File: config.mk
export PLATFORM = ihp-sg13g2
export DESIGN_NAME = serial_deser
export DESIGN_NICKNAME = d
export VERILOG_FILES = /design/src/rtl/serial_pkg.sv /design/src/rtl/serial_hold_buf.sv /design/src/rtl/serial_deser.sv
export SDC_FILE = /design/constraint.sdc
export NUM_CORES = 1
export LEC_CHECK = 0
export ABC_AREA = 1
export BUFFER_PORTS_ARGS = -buffer_cell sg13g2_buf_4
export CELL_PAD_IN_SITES_DETAIL_PLACEMENT = 1
export CELL_PAD_IN_SITES_GLOBAL_PLACEMENT = 1
export CORE_MARGIN = 20
export CORE_UTILIZATION = 45
export CTS_BUF_LIST = sg13g2_buf_4 sg13g2_buf_8
export DETAILED_ROUTE_END_ITERATION = 10
export PLACE_DENSITY = 0.78
export SYNTH_ARGS = -nofsm -noshare
export SYNTH_HDL_FRONTEND = slang
export SYNTH_SLANG_ARGS = --single-unit
File: constraint.sdc
create_clock -name clk -period 1.05 [get_ports clk]
set_input_delay 0.21 -clock clk [delete_from_list [all_inputs] [get_ports clk]]
set_output_delay 0.21 -clock clk [all_outputs]
set_load 0.005 [all_outputs]
File: src/rtl/serial_pkg.sv
// Shared types and helpers for the serial word receiver.
// No logic, no latency.
// No flow control.
package serial_pkg;

  // Framing states; PARITY is only reachable when the parity bit is enabled.
  typedef enum logic [1:0] {
    IDLE   = 2'd0,
    SHIFT  = 2'd1,
    PARITY = 2'd2
  } state_t;

  // Bit counter must be able to hold the value DATA_W itself.
  function automatic int cnt_w(input int data_w);
    return $clog2(data_w + 1);
  endfunction

endpackage

File: src/rtl/serial_hold_buf.sv
// One-entry holding register for received words with sticky overrun flag.
// Latency: a loaded word is visible on the cycle after load.
// Backpressure: a load while full and not draining is dropped and sets overrun.
module serial_hold_buf
  import serial_pkg::*;
#(
  parameter int W = 8
) (
  input  logic         clk,
  input  logic         rst,
  input  logic         load,
  input  logic [W-1:0] din,
  output logic [W-1:0] dout,
  output logic         valid,
  input  logic         ready,
  output logic         overrun,
  input  logic         clr_ovr
);

  logic take;
  logic drop;

  // A new word fits if the slot is empty or is being handed off this cycle.
  assign take = load && (!valid || ready);
  assign drop = load && !take;

  // Slot contents and valid flag; dout keeps its last value after a handoff.
  always_ff @(posedge clk or negedge rst) begin
    if (!rst) begin
      dout  <= '0;
      valid <= 1'b0;
    end else if (take) begin
      dout  <= din;
      valid <= 1'b1;
    end else if (valid && ready) begin
      valid <= 1'b0;
    end
  end

  // Sticky overrun; a drop in the same cycle wins over a clear.
  always_ff @(posedge clk or negedge rst) begin
    if (!rst) begin
      overrun <= 1'b0;
    end else if (drop) begin
      overrun <= 1'b1;
    end else if (clr_ovr) begin
      overrun <= 1'b0;
    end
  end

endmodule

File: src/rtl/serial_deser.sv
// Serial-to-parallel receiver: ena-qualified bits framed by sync; optional parity bit via SERIAL_DESER_PARITY_EN.
// Latency: word valid one cycle after the ena cycle that sampled its last bit.
// Backpressure: one-entry valid/ready buffer; words arriving while it is full are dropped (sticky overrun).
module serial_deser
  import serial_pkg::*;
#(
  parameter int DATA_W    = 8,
  parameter bit MSB_FIRST = 1'b1
) (
  input  logic              clk,
  input  logic              rst,
  input  logic              ena,
  input  logic              sync,
  input  logic              in,
  output logic [DATA_W-1:0] out_data,
  output logic              out_valid,
  input  logic              out_ready,
  output logic              busy,
  output logic              overrun,
  input  logic              clr_ovr
`ifdef SERIAL_DESER_PARITY_EN
  ,
  output logic              parity_err
`endif
);

  localparam int CW = cnt_w(DATA_W);
`ifdef SERIAL_DESER_PARITY_EN
  localparam int PW = DATA_W + 1;
`else
  localparam int PW = DATA_W;
`endif

  state_t            state, state_nxt;
  logic [CW-1:0]     cnt, cnt_nxt;
  logic [DATA_W-1:0] shreg, shreg_nxt, shin;
  logic              done;
  logic [PW-1:0]     payload;
  logic [PW-1:0]     held;

  // Shift register contents after taking in the current bit.
  generate
    if (DATA_W == 1) begin : g_shin_1
      assign shin = in;
    end else if (MSB_FIRST) begin : g_shin_msb
      assign shin = {shreg[DATA_W-2:0], in};
    end else begin : g_shin_lsb
      assign shin = {in, shreg[DATA_W-1:1]};
    end
  endgenerate

  // Word handed to the buffer: parity flag rides on top of the data when enabled.
`ifdef SERIAL_DESER_PARITY_EN
  assign payload = {(^shreg) ^ in, shreg};
`else
  assign payload = shin;
`endif

  // Framing next-state: sync restarts a word from any state and beats completion.
  always_comb begin
    state_nxt = state;
    cnt_nxt   = cnt;
    shreg_nxt = shreg;
    done      = 1'b0;
    if (ena && sync) begin
      shreg_nxt = shin;
      if (DATA_W == 1) begin
`ifdef SERIAL_DESER_PARITY_EN
        state_nxt = PARITY;
        cnt_nxt   = CW'(1);
`else
        state_nxt = IDLE;
        cnt_nxt   = '0;
        done      = 1'b1;
`endif
      end else begin
        state_nxt = SHIFT;
        cnt_nxt   = CW'(1);
      end
    end else if (ena) begin
      case (state)
        SHIFT: begin
          shreg_nxt = shin;
          cnt_nxt   = cnt + CW'(1);
          if (cnt_nxt == CW'(DATA_W)) begin
`ifdef SERIAL_DESER_PARITY_EN
            state_nxt = PARITY;
`else
            state_nxt = IDLE;
            cnt_nxt   = '0;
            done      = 1'b1;
`endif
          end
        end
        PARITY: begin
          state_nxt = IDLE;
          cnt_nxt   = '0;
`ifdef SERIAL_DESER_PARITY_EN
          done      = 1'b1;
`endif
        end
        default: ;
      endcase
    end
  end

  // Framing state, counter, shifter and busy flag.
  always_ff @(posedge clk or negedge rst) begin
    if (!rst) begin
      state <= IDLE;
      cnt   <= '0;
      shreg <= '0;
      busy  <= 1'b0;
    end else begin
      state <= state_nxt;
      cnt   <= cnt_nxt;
      shreg <= shreg_nxt;
      busy  <= (state_nxt != IDLE);
    end
  end

  serial_hold_buf #(
    .W (PW)
  ) u_hold (
    .clk     (clk),
    .rst     (rst),
    .load    (done),
    .din     (payload),
    .dout    (held),
    .valid   (out_valid),
    .ready   (out_ready),
    .overrun (overrun),
    .clr_ovr (clr_ovr)
  );

  assign out_data = held[DATA_W-1:0];
`ifdef SERIAL_DESER_PARITY_EN
  assign parity_err = held[DATA_W];
`endif

endmodule

File: ihp-sg13g2_excerpts/config.mk
# From ihp-sg13g2/config.mk (excerpt)
# The design's config.mk overrides what is set with ?=.
export DONT_USE_CELLS += \
sg13g2_lgcp_1 \
sg13g2_sighold \
sg13g2_slgcp_1 \
sg13g2_dfrbp_2
export IO_PLACER_V ?= Metal2
export IO_PLACER_H ?= Metal3
export MIN_ROUTING_LAYER    ?= Metal2
export MAX_ROUTING_LAYER    ?= Metal5
File: ihp-sg13g2_excerpts/tech.lef
# From ihp-sg13g2/lef/sg13g2_tech.lef (excerpt)
LAYER Metal1
  TYPE ROUTING ;
  DIRECTION HORIZONTAL ;
  PITCH 0.42 ;
  WIDTH 0.16 ;
END Metal1
LAYER Metal2
  TYPE ROUTING ;
  DIRECTION VERTICAL ;
  PITCH 0.48 ;
  WIDTH 0.20 ;
END Metal2
LAYER Metal3
  TYPE ROUTING ;
  DIRECTION HORIZONTAL ;
  PITCH 0.42 ;
  WIDTH 0.20 ;
END Metal3
LAYER Metal4
  TYPE ROUTING ;
  DIRECTION VERTICAL ;
  PITCH 0.48 ;
  WIDTH 0.20 ;
END Metal4
LAYER Metal5
  TYPE ROUTING ;
  DIRECTION HORIZONTAL ;
  PITCH 0.42 ;
  WIDTH 0.20 ;
END Metal5
# From ihp-sg13g2/lef/sg13g2_stdcell.lef (excerpt)
SITE CoreSite
  CLASS CORE ;
  SIZE 0.48 BY 3.78 ;
END CoreSite
File: ihp-sg13g2_excerpts/setRC.tcl
# From ihp-sg13g2/setRC.tcl (excerpt)
# kohm/um and pF/um, for estimates until the routed wires are extracted.
set_layer_rc -layer Metal2 -resistance 2.53519E-03 -capacitance 1.69121E-04
set_layer_rc -layer Metal3 -resistance 1.54329E-03 -capacitance 1.82832E-04
set_layer_rc -layer Metal4 -resistance 6.31424E-04 -capacitance 1.66454E-04
set_layer_rc -layer Metal5 -resistance 6.84051E-04 -capacitance 8.57431E-05
set_wire_rc -signal -resistance 2.07259E-03 -capacitance 1.73072E-04
set_wire_rc -clock -resistance 2.48603E-03 -capacitance 1.44812E-04
File: ihp-sg13g2_excerpts/cells.lib
/* Parts of the Liberty data used for synthesis and timing (excerpt, values as in the source).
   Cells: for some kinds of gate, the type with the most total area after synthesis (run 1). Some
   cells of the worst setup path after layout (run 1) are included. Delay tables are given for some
   arcs of that path, cut to the rows and columns near its slews and loads. The other tables are
   samples, cut to their first index points. Other cells, attributes and tables are omitted. */
/* ihp-sg13g2/lib/sg13g2_stdcell_typ_1p20V_25C.lib */
library (sg13g2_stdcell_typ_1p20V_25C) {
  delay_model : table_lookup;
  capacitive_load_unit (1,pf);
  leakage_power_unit : "1pW";
  time_unit : "1ns";
  voltage_unit : "1V";
  input_threshold_pct_fall : 50;
  input_threshold_pct_rise : 50;
  nom_temperature : 25;
  nom_voltage : 1.2;
  output_threshold_pct_fall : 50;
  output_threshold_pct_rise : 50;
  slew_lower_threshold_pct_fall : 20;
  slew_lower_threshold_pct_rise : 20;
  slew_upper_threshold_pct_fall : 80;
  slew_upper_threshold_pct_rise : 80;
  operating_conditions (sg13g2_stdcell_typ_1p20V_25C) {
    process : 1;
    temperature : 25;
    voltage : 1.2;
  }
  lu_table_template (TIMING_DELAY_7x7ds1) {
    variable_1 : input_net_transition;
    variable_2 : total_output_net_capacitance;
  }
  power_lut_template (passive_POWER_7x1ds1) {
    variable_1 : input_transition_time;
  }
  cell (sg13g2_buf_2) {
    area : 9.072;
    pin (X) {
      direction : "output";
      function : "A";
      timing () {
        related_pin : "A";
        timing_sense : positive_unate;
        timing_type : combinational;
        cell_fall (TIMING_DELAY_7x7ds1) {
          index_1 ("0.0186, 0.0966");
          index_2 ("0.001, 0.0468, 0.078");
          values ( \
            "0.0610477, 0.122568, 0.157706", \
            "0.0973287, 0.160149, 0.195372" \
          );
        }
      }
    }
    pin (A) {
      direction : "input";
      capacitance : 0.00261926;
    }
  }
  cell (sg13g2_dfrbpq_1) {
    area : 48.9888;
    cell_leakage_power : 510.516;
    pin (Q) {
      direction : "output";
      function : "IQ";
      timing () {
        related_pin : "CLK";
        timing_sense : non_unate;
        timing_type : rising_edge;
        cell_rise (TIMING_DELAY_7x7ds1) {
          index_1 ("0.0186, 0.0966");
          index_2 ("0.001, 0.0234, 0.039");
          values ( \
            "0.156312, 0.221556, 0.264872", \
            "0.193883, 0.259702, 0.303134" \
          );
        }
      }
    }
    pin (CLK) {
      direction : "input";
      capacitance : 0.00276968;
      internal_power () {
        rise_power (passive_POWER_7x1ds1) {
          index_1 ("0.0186, 0.0966, 0.174");
          values ( \
            "0.0110468, 0.0106605, 0.0106869" \
          );
        }
      }
    }
    pin (D) {
      direction : "input";
      capacitance : 0.00141962;
    }
    pin (RESET_B) {
      direction : "input";
      capacitance : 0.00508666;
    }
    ff (IQ,IQN) {
      clear : "RESET_B'";
      clocked_on : "CLK";
      next_state : "D";
    }
  }
  cell (sg13g2_nand2_1) {
    area : 7.2576;
    cell_leakage_power : 81.2456;
    pin (Y) {
      direction : "output";
      function : "!(A*B)";
      timing () {
        related_pin : "A";
        timing_sense : negative_unate;
        timing_type : combinational;
        cell_rise (TIMING_DELAY_7x7ds1) {
          index_1 ("0.0186, 0.0966");
          index_2 ("0.001, 0.0234");
          values ( \
            "0.022718, 0.0868603", \
            "0.0437056, 0.129513" \
          );
        }
      }
    }
    pin (A) {
      direction : "input";
      capacitance : 0.00288593;
    }
    pin (B) {
      direction : "input";
      capacitance : 0.00297812;
    }
  }
  cell (sg13g2_nor2_2) {
    area : 10.8864;
    pin (Y) {
      direction : "output";
      function : "!(A+B)";
      timing () {
        related_pin : "A";
        timing_sense : negative_unate;
        timing_type : combinational;
        cell_rise (TIMING_DELAY_7x7ds1) {
          index_1 ("0.0966, 0.174");
          index_2 ("0.001, 0.0234");
          values ( \
            "0.0627281, 0.136898", \
            "0.0745904, 0.16073" \
          );
        }
      }
    }
    pin (A) {
      direction : "input";
      capacitance : 0.00580332;
    }
    pin (B) {
      direction : "input";
      capacitance : 0.00560432;
    }
  }
  cell (sg13g2_o21ai_1) {
    area : 9.072;
    cell_leakage_power : 126.64;
    pin (Y) {
      direction : "output";
      function : "!((A1+A2)*B1)";
    }
    pin (A1) {
      direction : "input";
      capacitance : 0.00337155;
    }
    pin (A2) {
      direction : "input";
      capacitance : 0.0033406;
    }
    pin (B1) {
      direction : "input";
      capacitance : 0.00320963;
    }
  }
}
# [After elaboration in Yosys (flattened, before gate mapping)]
# Index checks and enable logic that the tools add are counted.
# W data, S select, Z words.
[classes] n_addsub=1 n_eq_ne=3 n_mux=19 reduce_logical=15
[ops] cell="$mux W7" n=3
[ops] cell="$mux W4" n=3
[ops] cell="$reduce_bool A2 Y1" n=5
[ops] cell="$mux W1" n=8
[ops] cell="$pmux W4 S2" n=1
[ops] cell="$mux W2" n=3
[ops] cell="$add A4 B1 Y4 const B" n=1
[ops] cell="$eq A4 B4 Y1 const B" n=1
[ops] cell="$logic_and A1 B1 Y1" n=4
[ops] cell="$pmux W2 S2" n=1
[ops] cell="$reduce_and A2 Y1" n=2
[ops] cell="$reduce_bool A3 Y1" n=1
[ops] cell="$eq A2 B1 Y1 const B" n=1
[ops] cell="$eq A2 B2 Y1 const B" n=1
[ops] cell="$logic_not A1 Y1" n=2
[ops] cell="$logic_or A1 B1 Y1" n=1
[totals] ff_bits=24 input_bits=7 out_inout_bits=11 elab_cells=45

# [Logic depth before layout (Yosys ltp)]
# Gate-level depths: netlist (run 1).
[logic_depth] depth_word=10 ltp_mapped=7 mapped_depth_nobuf=7

# [By module]
# From an unflattened synthesis (run 1), not the netlist that was laid out.
[unflattened] cells_unflattened=114 hier_area_um2=1985.0
[modules_own_cells] module="serial_deser" instances=1 cells_each=71 area_per_inst_um2=1177.5 seq_area_each_um2=685.8
[modules_own_cells] module="serial_hold_buf" instances=1 cells_each=43 area_per_inst_um2=807.4 seq_area_each_um2=489.9

# [Least setup slack after synthesis (run 1)]
# No wires, ideal clock.
[synth_timing] path_type="reg-to-reg" from="reg cnt[0]" to="reg u_hold.dout[0]" setup_ps=119 arrival_ps=801 t_required_ps=931 slack_ps=130 stages_incl_launch_ff=7 path_buffers=1 period_less_slack_ps=920 path_cell_list="dfrbpq_1 nand3_1 nor2_2 nand3_1 buf_4 nand2_1 nand2_1"
[synth_via] elab_chain_cells=7
[synth_lines] item="start, declared" line="serial_deser.sv:35" source="logic [CW-1:0] cnt, cnt_nxt;"
[synth_lines] item="start signal, assigned" line="serial_deser.sv:116" source="cnt <= cnt_nxt;"
[synth_lines] item="$add A4 B1 Y4" line="serial_deser.sv:84" source="cnt_nxt = cnt + CW'(1);"
[synth_lines] item="$eq A4 B4 Y1" line="serial_deser.sv:85" source="if (cnt_nxt == CW'(DATA_W)) begin"
[synth_lines] item="$mux W1" line="serial_deser.sv:85"
[synth_lines] item="$mux W1" line="serial_deser.sv:81" source="case (state)"
[synth_lines] item="$mux W1" line="serial_deser.sv:80" source="end else if (ena) begin"
[synth_lines] item="$mux W1" line="serial_deser.sv:65" source="if (ena && sync) begin"
[synth_lines] item="$logic_and A1 B1 Y1" line="serial_hold_buf.sv:24" source="assign take = load && (!valid || ready);"
[synth_lines] item="end signal, assigned" line="serial_hold_buf.sv:33" source="dout <= din;"
[synth_lines] item="end, declared" line="serial_hold_buf.sv:13" source="output logic [W-1:0] dout,"
# No other way between the ends.
# A chain may end at the register's enable or synchronous reset.

# [Worst setup path after layout (run 1)]
[layout_timing] from="reg cnt[1]" to="reg u_hold.dout[1]"
# The elaborated chain is that of the path after synthesis.

# [Use of the excerpt's cells after synthesis (run 1)]
[synth_cell_usage] lib_cell="dfrbpq_1" n=24 total_area_um2=1175.7
[synth_cell_usage] lib_cell="nand2_1" n=28 total_area_um2=203.2
[synth_cell_usage] lib_cell="o21ai_1" n=9 total_area_um2=81.6
[synth_cell_usage] lib_cell="nor2_2" n=2 total_area_um2=21.8
[synth_cell_usage] lib_cell="other types (12)" n=46 total_area_um2=410.1
[synth_cell_usage] lib_cell="total" n=109 total_area_um2=1892.4

# [Slew, load and delay along the final worst setup path (run 1)]
# Extracted parasitics: loads include the wires, and delays are computed at the effective capacitance, not at the whole load.
[layout_launch] path_type="reg-to-reg" launch_clock_arrival_ns=0.1882
[layout_path_arcs] lib_cell="dfrbpq_1" pins="CLK->Q" edges="rise->rise" wire_delay_in_ns=0.0000 input_transition_ns=0.0432 load_cap_pF=0.0225 cell_delay_ns=0.2308
[layout_path_arcs] lib_cell="nand3_1" pins="B->Y" edges="rise->fall" wire_delay_in_ns=0.0004 input_transition_ns=0.0983 load_cap_pF=0.0125 cell_delay_ns=0.1537
[layout_path_arcs] lib_cell="nor2_2" pins="A->Y" edges="fall->rise" wire_delay_in_ns=0.0002 input_transition_ns=0.1303 load_cap_pF=0.0157 cell_delay_ns=0.1198
[layout_path_arcs] lib_cell="nand3_1" pins="A->Y" edges="rise->fall" wire_delay_in_ns=0.0002 input_transition_ns=0.0940 load_cap_pF=0.0035 cell_delay_ns=0.0852
[layout_path_arcs] lib_cell="buf_2" pins="A->X" edges="fall->fall" wire_delay_in_ns=0.0000 input_transition_ns=0.0652 load_cap_pF=0.0356 cell_delay_ns=0.1295
[layout_path_arcs] lib_cell="nand2_1" pins="A->Y" edges="fall->rise" wire_delay_in_ns=0.0005 input_transition_ns=0.0671 load_cap_pF=0.0060 cell_delay_ns=0.0530
[layout_path_arcs] lib_cell="nand2_1" pins="A->Y" edges="rise->fall" wire_delay_in_ns=0.0000 input_transition_ns=0.0422 load_cap_pF=0.0028 cell_delay_ns=0.0453
[layout_path_end] arrival_ns=1.0068 t_required_ns=1.1266 slack_ns=0.1198

==> metrics.txt, run 1 <==
total number of nets in the final design 149; areal power density over the cells 1131 nW/µm²; utilization after layout 0.5844; area of the core 3890 µm²; routed wire length per instance 23.96 µm; power dissipated by switching net loads 0.0005278 W; CTS tree built; Detailed Place HPWL 2747 µm; worst slack at placement 0.04685 ns; pin count of the biggest net entering global routing 9; antenna fix cells 0; TritonCTS Buffers 5; peak clock frequency supported by timing 1.075 GHz; largest cells by area after synthesis sg13g2_dfrbpq_1 62%, sg13g2_nand2_1 11%, sg13g2_nand4_1 4.6%; initial core utilization 0.4865; class of the worst hold path in2async; endpoint required time on the critical path 1.13 ns; Total Negative Setup Slacks 0 ns; cell chosen for the clock root sg13g2_buf_4; number of antenna violations at the first check in global routing 0; final weighted congestion of routability-driven global placement 0.4862; via density per instance 5.807; max-fanout violation count 0; leakage component of the power 100.2 nW; Final Max Tran Viols 0; die boundary height 104.9 µm; DRC viols 0; post-route non-filler standard cell count 140; post-synthesis cell type with the largest combined area sg13g2_dfrbpq_1; number of max-cap violations 0; part of the cycle the worst path needs 0.8859; classification of the worst setup path reg2reg; wire length of the first global-routing pass 5601 µm; endpoints failing setup 0; Worst VDD drop 4.929 mV; area of the mapped netlist 1892 µm²; post-synthesis register bit count 24; clock latency of the later-clocked register in the worst-skew pair 0.19 ns; distinct cell type count after synthesis 16; clock buffer depth 2; endpoint arrival time on the critical path 1.01 ns; commonest non-fill, non-tap cell in the layout sg13g2_nand2_1; detailed-router iteration count before antenna repair 4; average instance area after synthesis 17.36 µm²; placed insts 135; portion of total power attributed to combinational logic 0.188; instance area after placement 2197 µm²; # fillers 259; buffers added on ports 17; row cnt 16; worst-margin pin slew 0.2101 ns; most used cells in the layout excluding fill and tap cells 28 x sg13g2_nand2_1, 24 x sg13g2_dfrbpq_1, 22 x sg13g2_buf_4, 10 x sg13g2_buf_1; H-tree levels 2; total track usage 0.04779; Slew HR 0.9162; vias in the first global route 907; register share of total power 0.672; switching portion of total power 0.2052; ratio of cells with drive above 1 in the final layout 0.1929; share of Yosys cell area claimed by the top area cell type 0.6213; number of routed nets with antenna violations 0; result of the run finished, final reports clean; Top FF cell, synth sg13g2_dfrbpq_1; horizontal die dimension 104.9 µm; total die area 10990 µm²; share of power burned in the clock network 0.140; largest clock skew in the final design 0.001615 ns; total area of multi-input combinational cells 638.7 µm²; # clock sinks 24; via total after detailed routing 813; critical path peak fanout 8; total of hold buffers inserted after clock tree synthesis 0; post-synthesis sequential area ratio 0.6213; FF+latch area 1176 µm²; Clk pin slew, worst setup/hold paths 0.04 ns; well tap count 0; min setup slack post-route 0.1199 ns; startpoint type of the worst setup path register; unrepaired setup endpoints after global routing false; CP Capture Type register; DRT iter0 DRCs 34; count of endpoints failing hold in the final timing report 0; num ports 18; internal portion of total power 0.002044 W; final routed wirelength across all metal layers 3355 µm; cells after synthesis 109; Synth Warn # 1; cell area after layout 2273 µm²; synthesized netlist net count 116; shortest clock period the worst path allows after layout 0.9301 ns; aggregate global routing overflow 0; synthesis-to-layout area growth 20.13%
-- flip-flops by register name, summed over array words and instances (netlist names) --
register and flops:
state 2, u_hold.dout 8, shreg 7, u_hold.valid 1, cnt 4, u_hold.overrun 1
busy 1
-- repair_timing --
action                     4_1_cts  5_1_grt
setup buffers                    0        0
setup endpoints to repair        0        9
gates resized for setup          0        2
-- worst paths after layout --
| kind | start | cells after the start | slack, ns | endpoint |
|---|---|---|---|---|
| setup / recovery | cnt[1] | 6 | 0.12 | u_hold.dout[1] |
| hold / removal | rst | 1 | 0.21 | shreg[6] |
| setup reg to reg | cnt[1] | 6 | 0.12 | u_hold.dout[1] |
| hold reg to reg | cnt[3] | 2 | 0.28 | cnt[3] |
| max in group asynchronous | rst | 2 | 0.57 | u_hold.dout[2] |
| min in group clk | in | 3 | 0.21 | u_hold.dout[0] |
-- cell usage after synthesis (2+ instances only) --
master	number
sg13g2_nand2_1	28
sg13g2_nand3_1	7
sg13g2_nor2_1	6
sg13g2_nand4_1	8
sg13g2_inv_1	9
sg13g2_a21oi_1	5
sg13g2_nor2_2	2
sg13g2_o21ai_1	9
sg13g2_dfrbpq_1	24
sg13g2_nand2b_1	4
sg13g2_buf_1	2
-- through the flow --
step                      hold slack, ns  total power [W]
final                             0.2068         0.002572
after global routing              0.1999         0.002715
after CTS                         0.2013         0.002605
after detailed placement          0.2702         0.002242
after global placement            0.2667         0.002202
after floorplan                   0.2491         0.001933
-- per-layer routing --
layer | wire length [µm] | global-route usage | share of wire
Metal2 | 1949 | 0.1324 | 0.58
Metal3 | 1380 | 0.06769 | 0.41
Metal4 | 24 | 0 | 0.0072
Metal5 | 0 | 0 | 0
-- power by group through the flow --
stage / clock (W) / sequential, W / combinational [W]
2_1_floorplan: 0 / 0.00171 / 0.000221
3_3_place_gp: 0 / 0.00174 / 0.000463
3_5_place_dp: 0 / 0.00175 / 0.000491
4_1_cts: 0.000376 / 0.00173 / 0.000495
5_1_grt: 0.000408 / 0.00175 / 0.000556
6_report: 0.000359 / 0.00173 / 0.000483
-- logic make-up (layout without fill, tap and decap cells) --
logic type / after synthesis / count (layout) / share of synthesized area
AND/OR/NAND/NOR: 56 / 56 / 0.2464
flip-flops: 24 / 24 / 0.6213
AO/OA/AOI/OAI: 15 / 15 / 0.07383
buffers and inverters: 12 / 43 / 0.04123
XOR/XNOR: 1 / 1 / 0.007670
multiplexers: 1 / 1 / 0.009588
-- area by class of cell --
type | count | area share
Inverter | 9 | 0.02155
Clock buffer | 5 | 0.03192
Sequential cell | 24 | 0.5172
Timing Repair Buffer | 29 | 0.1484
Multi-Input combinational cell | 73 | 0.2809
-- critical path, stage by stage (launching register included) --
cell and delay, ns:
sg13g2_dfrbpq_1 0.23, sg13g2_nand3_1 0.15, sg13g2_nor2_2 0.12, sg13g2_nand3_1 0.09
sg13g2_buf_2 0.13, sg13g2_nand2_1 0.05, sg13g2_nand2_1 0.05
No activity file was read; power rests on OpenSTA's default activity.
==> run 2, diff against run 1 <==
Settings changed: REMOVE_ABC_BUFFERS set to 1.
==> run 2 against run 1 <==
Compared with the run above: non-clock buffer count did not move; hold slack got worse by 0.0097 ns; flip-flop and latch count did not move; highest routed layer is now Metal3; critical endpoint is now u_hold.overrun; critical path type unchanged; die area did not move.
==> metrics.txt, run 2 (same netlist as run 1, synthesis figures left out) <==
worst-margin pin slew 0.2099 ns; Final Max Tran Viols 0; buffers added on ports 17; well tap count 0; die boundary height 104.9 µm; # clock sinks 24; commonest non-fill, non-tap cell in the layout sg13g2_nand2_1; CTS tree built; routed wire length per instance 23.03 µm; startpoint type of the worst setup path register; endpoints failing setup 0; total track usage 0.04548; class of the worst hold path in2reg; most used cells in the layout excluding fill and tap cells 28 x sg13g2_nand2_1, 24 x sg13g2_dfrbpq_1, 23 x sg13g2_buf_4, 9 x sg13g2_o21ai_1; cell chosen for the clock root sg13g2_buf_4; number of routed nets with antenna violations 0; number of flip-flops in the largest register 8; H-tree levels 2; unrepaired setup endpoints after global routing false; WHS Path Cells 3; clock latency of the later-clocked register in the worst-skew pair 0.19 ns; horizontal die dimension 104.9 µm; shortest clock period the worst path allows after layout 0.9239 ns; via density per instance 5.614; total die area 10990 µm²; global-route Metal3 utilization 0.06569; aggregate global routing overflow 0; Metal2 track demand over resource in global routing 0.1243; Detailed Place HPWL 2536 µm; antenna fix cells 0; largest clock skew in the final design 0.004016 ns; ratio of cells with drive above 1 in the final layout 0.2143; classification of the worst setup path reg2reg; Clk pin slew, worst setup/hold paths 0.04 ns; busiest grt layer Metal2; DRT iter0 DRCs 32; total power consumption of the routed design 0.002567 W; max-fanout violation count 0; instance area after placement 2203 µm²; number of antenna violations at the first check in global routing 0; CP Capture Type register; vias in the first global route 831; Slew HR 0.9163; routed length on Metal4 0 µm; final weighted congestion of routability-driven global placement 0.4747; area of the core 3890 µm²; leakage component of the power 99.48 nW; registers with the highest flip-flop counts u_hold.dout: 8 flops, shreg: 7 flops, cnt: 4 flops; num ports 18; count of endpoints failing hold in the final timing report 0; endpoint arrival time on the critical path 0.99 ns; total number of nets in the final design 149; areal power density over the cells 1116 nW/µm²; fraction of Metal4 tracks used by global routing 0; critical register-to-register path startpoint state[1]; Metal3 routed WL 1350 µm; start point of the worst hold path in; final routed wirelength across all metal layers 3224 µm; post-route non-filler standard cell count 140; peak clock frequency supported by timing 1.082 GHz; DRC viols 0; wire length of the first global-routing pass 5299 µm; result of the run finished, final reports clean; TritonCTS Buffers 5; via total after detailed routing 786; row cnt 16; Metal2 wire length 1873 µm; top register by number of flip-flops u_hold.dout; destination of the worst hold path u_hold.dout[0]; destination of the worst register-to-register timing path u_hold.overrun; reg2reg path depth 6; hold slack 0.1971 ns; clock buffer depth 2; initial core utilization 0.4865; Worst VDD drop 8.199 mV; cell area after layout 2299 µm²; detailed-router iteration count before antenna repair 4; number of max-cap violations 0; slack of the worst reg-to-reg path 0.13 ns; part of the cycle the worst path needs 0.8799; critical path peak fanout 7; endpoint required time on the critical path 1.11 ns; placed insts 133; synthesis-to-layout area growth 21.48%; # fillers 254; Total Negative Setup Slacks 0 ns; pin count of the biggest net entering global routing 9
## run 2: cell count changes in the layout (fill, tap and decap cells not counted)
cell,change
sg13g2_buf_1,-2
sg13g2_buf_4,+1
sg13g2_buf_8,+1
sg13g2_inv_1,-1
sg13g2_inv_2,+1
## run 2: worst max-delay path by stage
stage               startpoint        endpoint  slack (ns)
finish                state[1]  u_hold.overrun        0.13
global route          state[1]  u_hold.overrun        0.03
CTS                   state[1]  u_hold.dout[7]        0.07
detailed placement         ena  u_hold.dout[7]        0.04
global placement           ena  u_hold.dout[7]        0.06
floorplan               cnt[0]  u_hold.dout[0]        0.05
## run 2: critical path, cell delays in order (launching register included)
cell and delay [ns]:
sg13g2_dfrbpq_1 0.18, sg13g2_inv_2 0.05, sg13g2_nand3_1 0.14, sg13g2_nor2_2 0.14, sg13g2_buf_4 0.14, sg13g2_nand2_1 0.07
sg13g2_o21ai_1 0.08
## run 2: layer usage
metal   part of all wire  vias up
Metal5                 0        -
Metal4                 0        0
Metal3              0.42        0
Metal2              0.58      340
Metal1                 -      446
## run 2: cell type report
cell class / instances / area (µm²) / area share
sequential: 24 / 1176 / 0.5114
inverter: 9 / 50.80 / 0.02210
timing repair buffer: 29 / 361.1 / 0.1571
clock buffer: 5 / 72.58 / 0.03157
multi-input combinational: 73 / 638.7 / 0.2778
## run 2: per-stage QoR
| step | utilization | worst slack (ns) |
|---|---|---|
| finish | 0.5910 | 0.1261 |
| CTS | 0.5849 | 0.06801 |
| detailed placement | 0.5662 | 0.03656 |
| global route | 0.5910 | 0.03350 |
| global placement | 0.5662 | 0.06268 |
| floorplan | - | 0.05228 |
## run 2: what timing repair did
action	in CTS	in global routing
setup endpoints to repair	0	8
endpoints found under the hold margin	0	0
hold buffers	0	0
resized for setup	0	3
setup buffers	0	2
## run 2: report_power, final
group	internal [W]	total (W)	switching (W)
clock network	0.000175	0.000356	0.000180
registers	0.00161	0.00173	0.000122
logic	0.000268	0.000480	0.000212
total	0.00205	0.00257	0.000515
==> run 3, diff against run 2 <==
Clock period 1.05 ns to 0.85 ns, I/O delays scaled along.
==> run 3 against run 2 <==
Compared with the run above: sequential power grew 23%; wire length grew 3.0%; critical path depth is the same; flip-flop and latch count is the same; total power grew 27%; core utilization grew 3.3 points; clock-buffer cell count is the same; die area is the same; clock power grew 23%; global-route usage shrank 0.13 points; register-to-register slack lost 0.11 ns; hold slack lost 0.029 ns.
==> metrics.txt, run 3 (same netlist as run 1, synthesis figures left out) <==
H-tree levels 2; reg2reg path depth 6; internal portion of total power 0.002588 W; clock latency of the later-clocked register in the worst-skew pair 0.19 ns; unrepaired setup endpoints after global routing true; total number of nets in the final design 163; classification of the worst setup path reg2reg; row cnt 16; Worst VDD drop 17.85 mV; DRT iter0 DRCs 50; number of max-cap violations 0; share of power burned in the clock network 0.135; power dissipated by switching net loads 0.0006736 W; endpoints failing setup 0; num ports 18; number of antenna violations at the first check in global routing 0; synthesis-to-layout area growth 28.28%; portion of total power attributed to combinational logic 0.214; areal power density over the cells 1344 nW/µm²; part of the cycle the worst path needs 0.9852; # clock sinks 24; CP Capture Type register; buffers added on ports 17; final routed wirelength across all metal layers 3321 µm; Final Max Tran Viols 0; leakage component of the power 89.31 nW; routed length on Metal4 108 µm; registers with the highest flip-flop counts u_hold.dout: 8 flops, shreg: 7 flops, cnt: 4 flops; area of the core 3890 µm²; ratio of cells with drive above 1 in the final layout 0.2987; critical path peak fanout 8; via total after detailed routing 873; Metal3 routed WL 1331 µm; class of the worst hold path in2async; Clk pin slew, worst setup/hold paths 0.04 ns; aggregate global routing overflow 0; wire length of the first global-routing pass 5248 µm; Slew HR 0.9336; pin count of the biggest net entering global routing 9; worst-margin pin slew 0.1666 ns; final weighted congestion of routability-driven global placement 0.4764; routed wire length per instance 21.56 µm; vias in the first global route 903; max-fanout violation count 0; total die area 10990 µm²; commonest non-fill, non-tap cell in the layout sg13g2_buf_4; result of the run finished, final reports clean; well tap count 0; detailed-router iteration count before antenna repair 4; Metal2 wire length 1881 µm; post-route non-filler standard cell count 154; most used cells in the layout excluding fill and tap cells 23 x sg13g2_buf_4, 22 x sg13g2_nand2_1, 22 x sg13g2_dfrbpq_1, 17 x sg13g2_buf_1, 9 x sg13g2_o21ai_1; Detailed Place HPWL 2690 µm; CTS tree built; largest clock skew in the final design 0.003834 ns; endpoint required time on the critical path 0.92 ns; startpoint type of the worst setup path register; number of flip-flops in the largest register 8; total of hold buffers inserted after clock tree synthesis 0; endpoint arrival time on the critical path 0.91 ns; number of routed nets with antenna violations 0; peak clock frequency supported by timing 1.194 GHz; die boundary height 104.9 µm; placed insts 144; cell chosen for the clock root sg13g2_buf_4; initial core utilization 0.4865; DRC viols 0; utilization after layout 0.6241; shortest clock period the worst path allows after layout 0.8374 ns; horizontal die dimension 104.9 µm; count of endpoints failing hold in the final timing report 0; TritonCTS Buffers 5; antenna fix cells 0; via density per instance 5.669; uppermost layer routed Metal4; total track usage 0.04422; switching portion of total power 0.2065; top register by number of flip-flops u_hold.dout; register share of total power 0.651; clock buffer depth 2; slack of the worst reg-to-reg path 0.01 ns
-- run 3: changes by cell type in the layout (fill, tap and decap cells not counted) --
cell / delta
sg13g2_buf_1: +9
sg13g2_buf_2: +6
sg13g2_nor2_1: -1
sg13g2_nand2_1: -6
sg13g2_nand2_2: +6
sg13g2_dfrbpq_2: +2
sg13g2_inv_2: +2
sg13g2_nor2_2: +1
sg13g2_dfrbpq_1: -2
sg13g2_buf_8: -1
sg13g2_inv_1: -2
-- run 3: power groups by stage --
stage	combinational [W]	sequential [W]	clock (W)
global placement	0.000622	0.00213	0
floorplan	0.000266	0.00212	0
global route	0.000789	0.00215	0.000475
CTS	0.000658	0.00213	0.000453
detailed placement	0.000654	0.00214	0
finish	0.000697	0.00213	0.000439
-- run 3: metal layers --
metal,global-route usage,vias up
Metal5,0,-
Metal4,0,0
Metal3,0.06469,19
Metal2,0.1197,383
Metal1,-,471
-- run 3: per-stage QoR --
stage | setup TNS (ns) | cell area (µm²) | hold slack [ns] | power [W] | setup slack [ns]
global placement | 0 | 2281 | 0.2649 | 0.002749 | 0.003272
CTS | 0 | 2366 | 0.1652 | 0.003239 | 0.004803
detailed placement | -0.1368 | 2281 | 0.2678 | 0.002791 | -0.02924
finish | 0 | 2428 | 0.1681 | 0.003262 | 0.01260
floorplan | -1.182 | 1863 | 0.2491 | 0.002381 | -0.1477
global route | -0.7564 | 2428 | 0.1581 | 0.003416 | -0.07331
-- run 3: path summary, 6_finish.rpt --
check                                  to    from
max in group asynchronous        shreg[3]     rst
min in group clk           u_hold.dout[0]      in
hold reg to reg                    cnt[3]  cnt[3]
hold / removal                       busy     rst
setup reg to reg           u_hold.dout[0]  cnt[0]
setup / recovery           u_hold.dout[0]  cnt[0]
-- run 3: area by class of cell --
cell class | count | area, µm²
fillers | 261 | 1462
clock buffers | 5 | 72.58
flip-flops and latches | 24 | 1179
inverters | 9 | 54.43
multi-input cells | 73 | 664.1
repair buffers | 43 | 457.2
-- run 3: worst max-delay path, cell delays in order, from the launching register on --
cell             delay [ns]
sg13g2_dfrbpq_1        0.20
sg13g2_nand3_1         0.14
sg13g2_nor2_2          0.10
sg13g2_nand3_1         0.08
sg13g2_buf_4           0.12
sg13g2_nand2_1         0.04
sg13g2_nand2_1         0.04
-- run 3: what timing repair did --
action / in CTS / in global routing
endpoints found under the setup margin: 11 / 13
pin swaps: 3 / 6
gates resized for setup: 6 / 8
setup buffers: 0 / 5
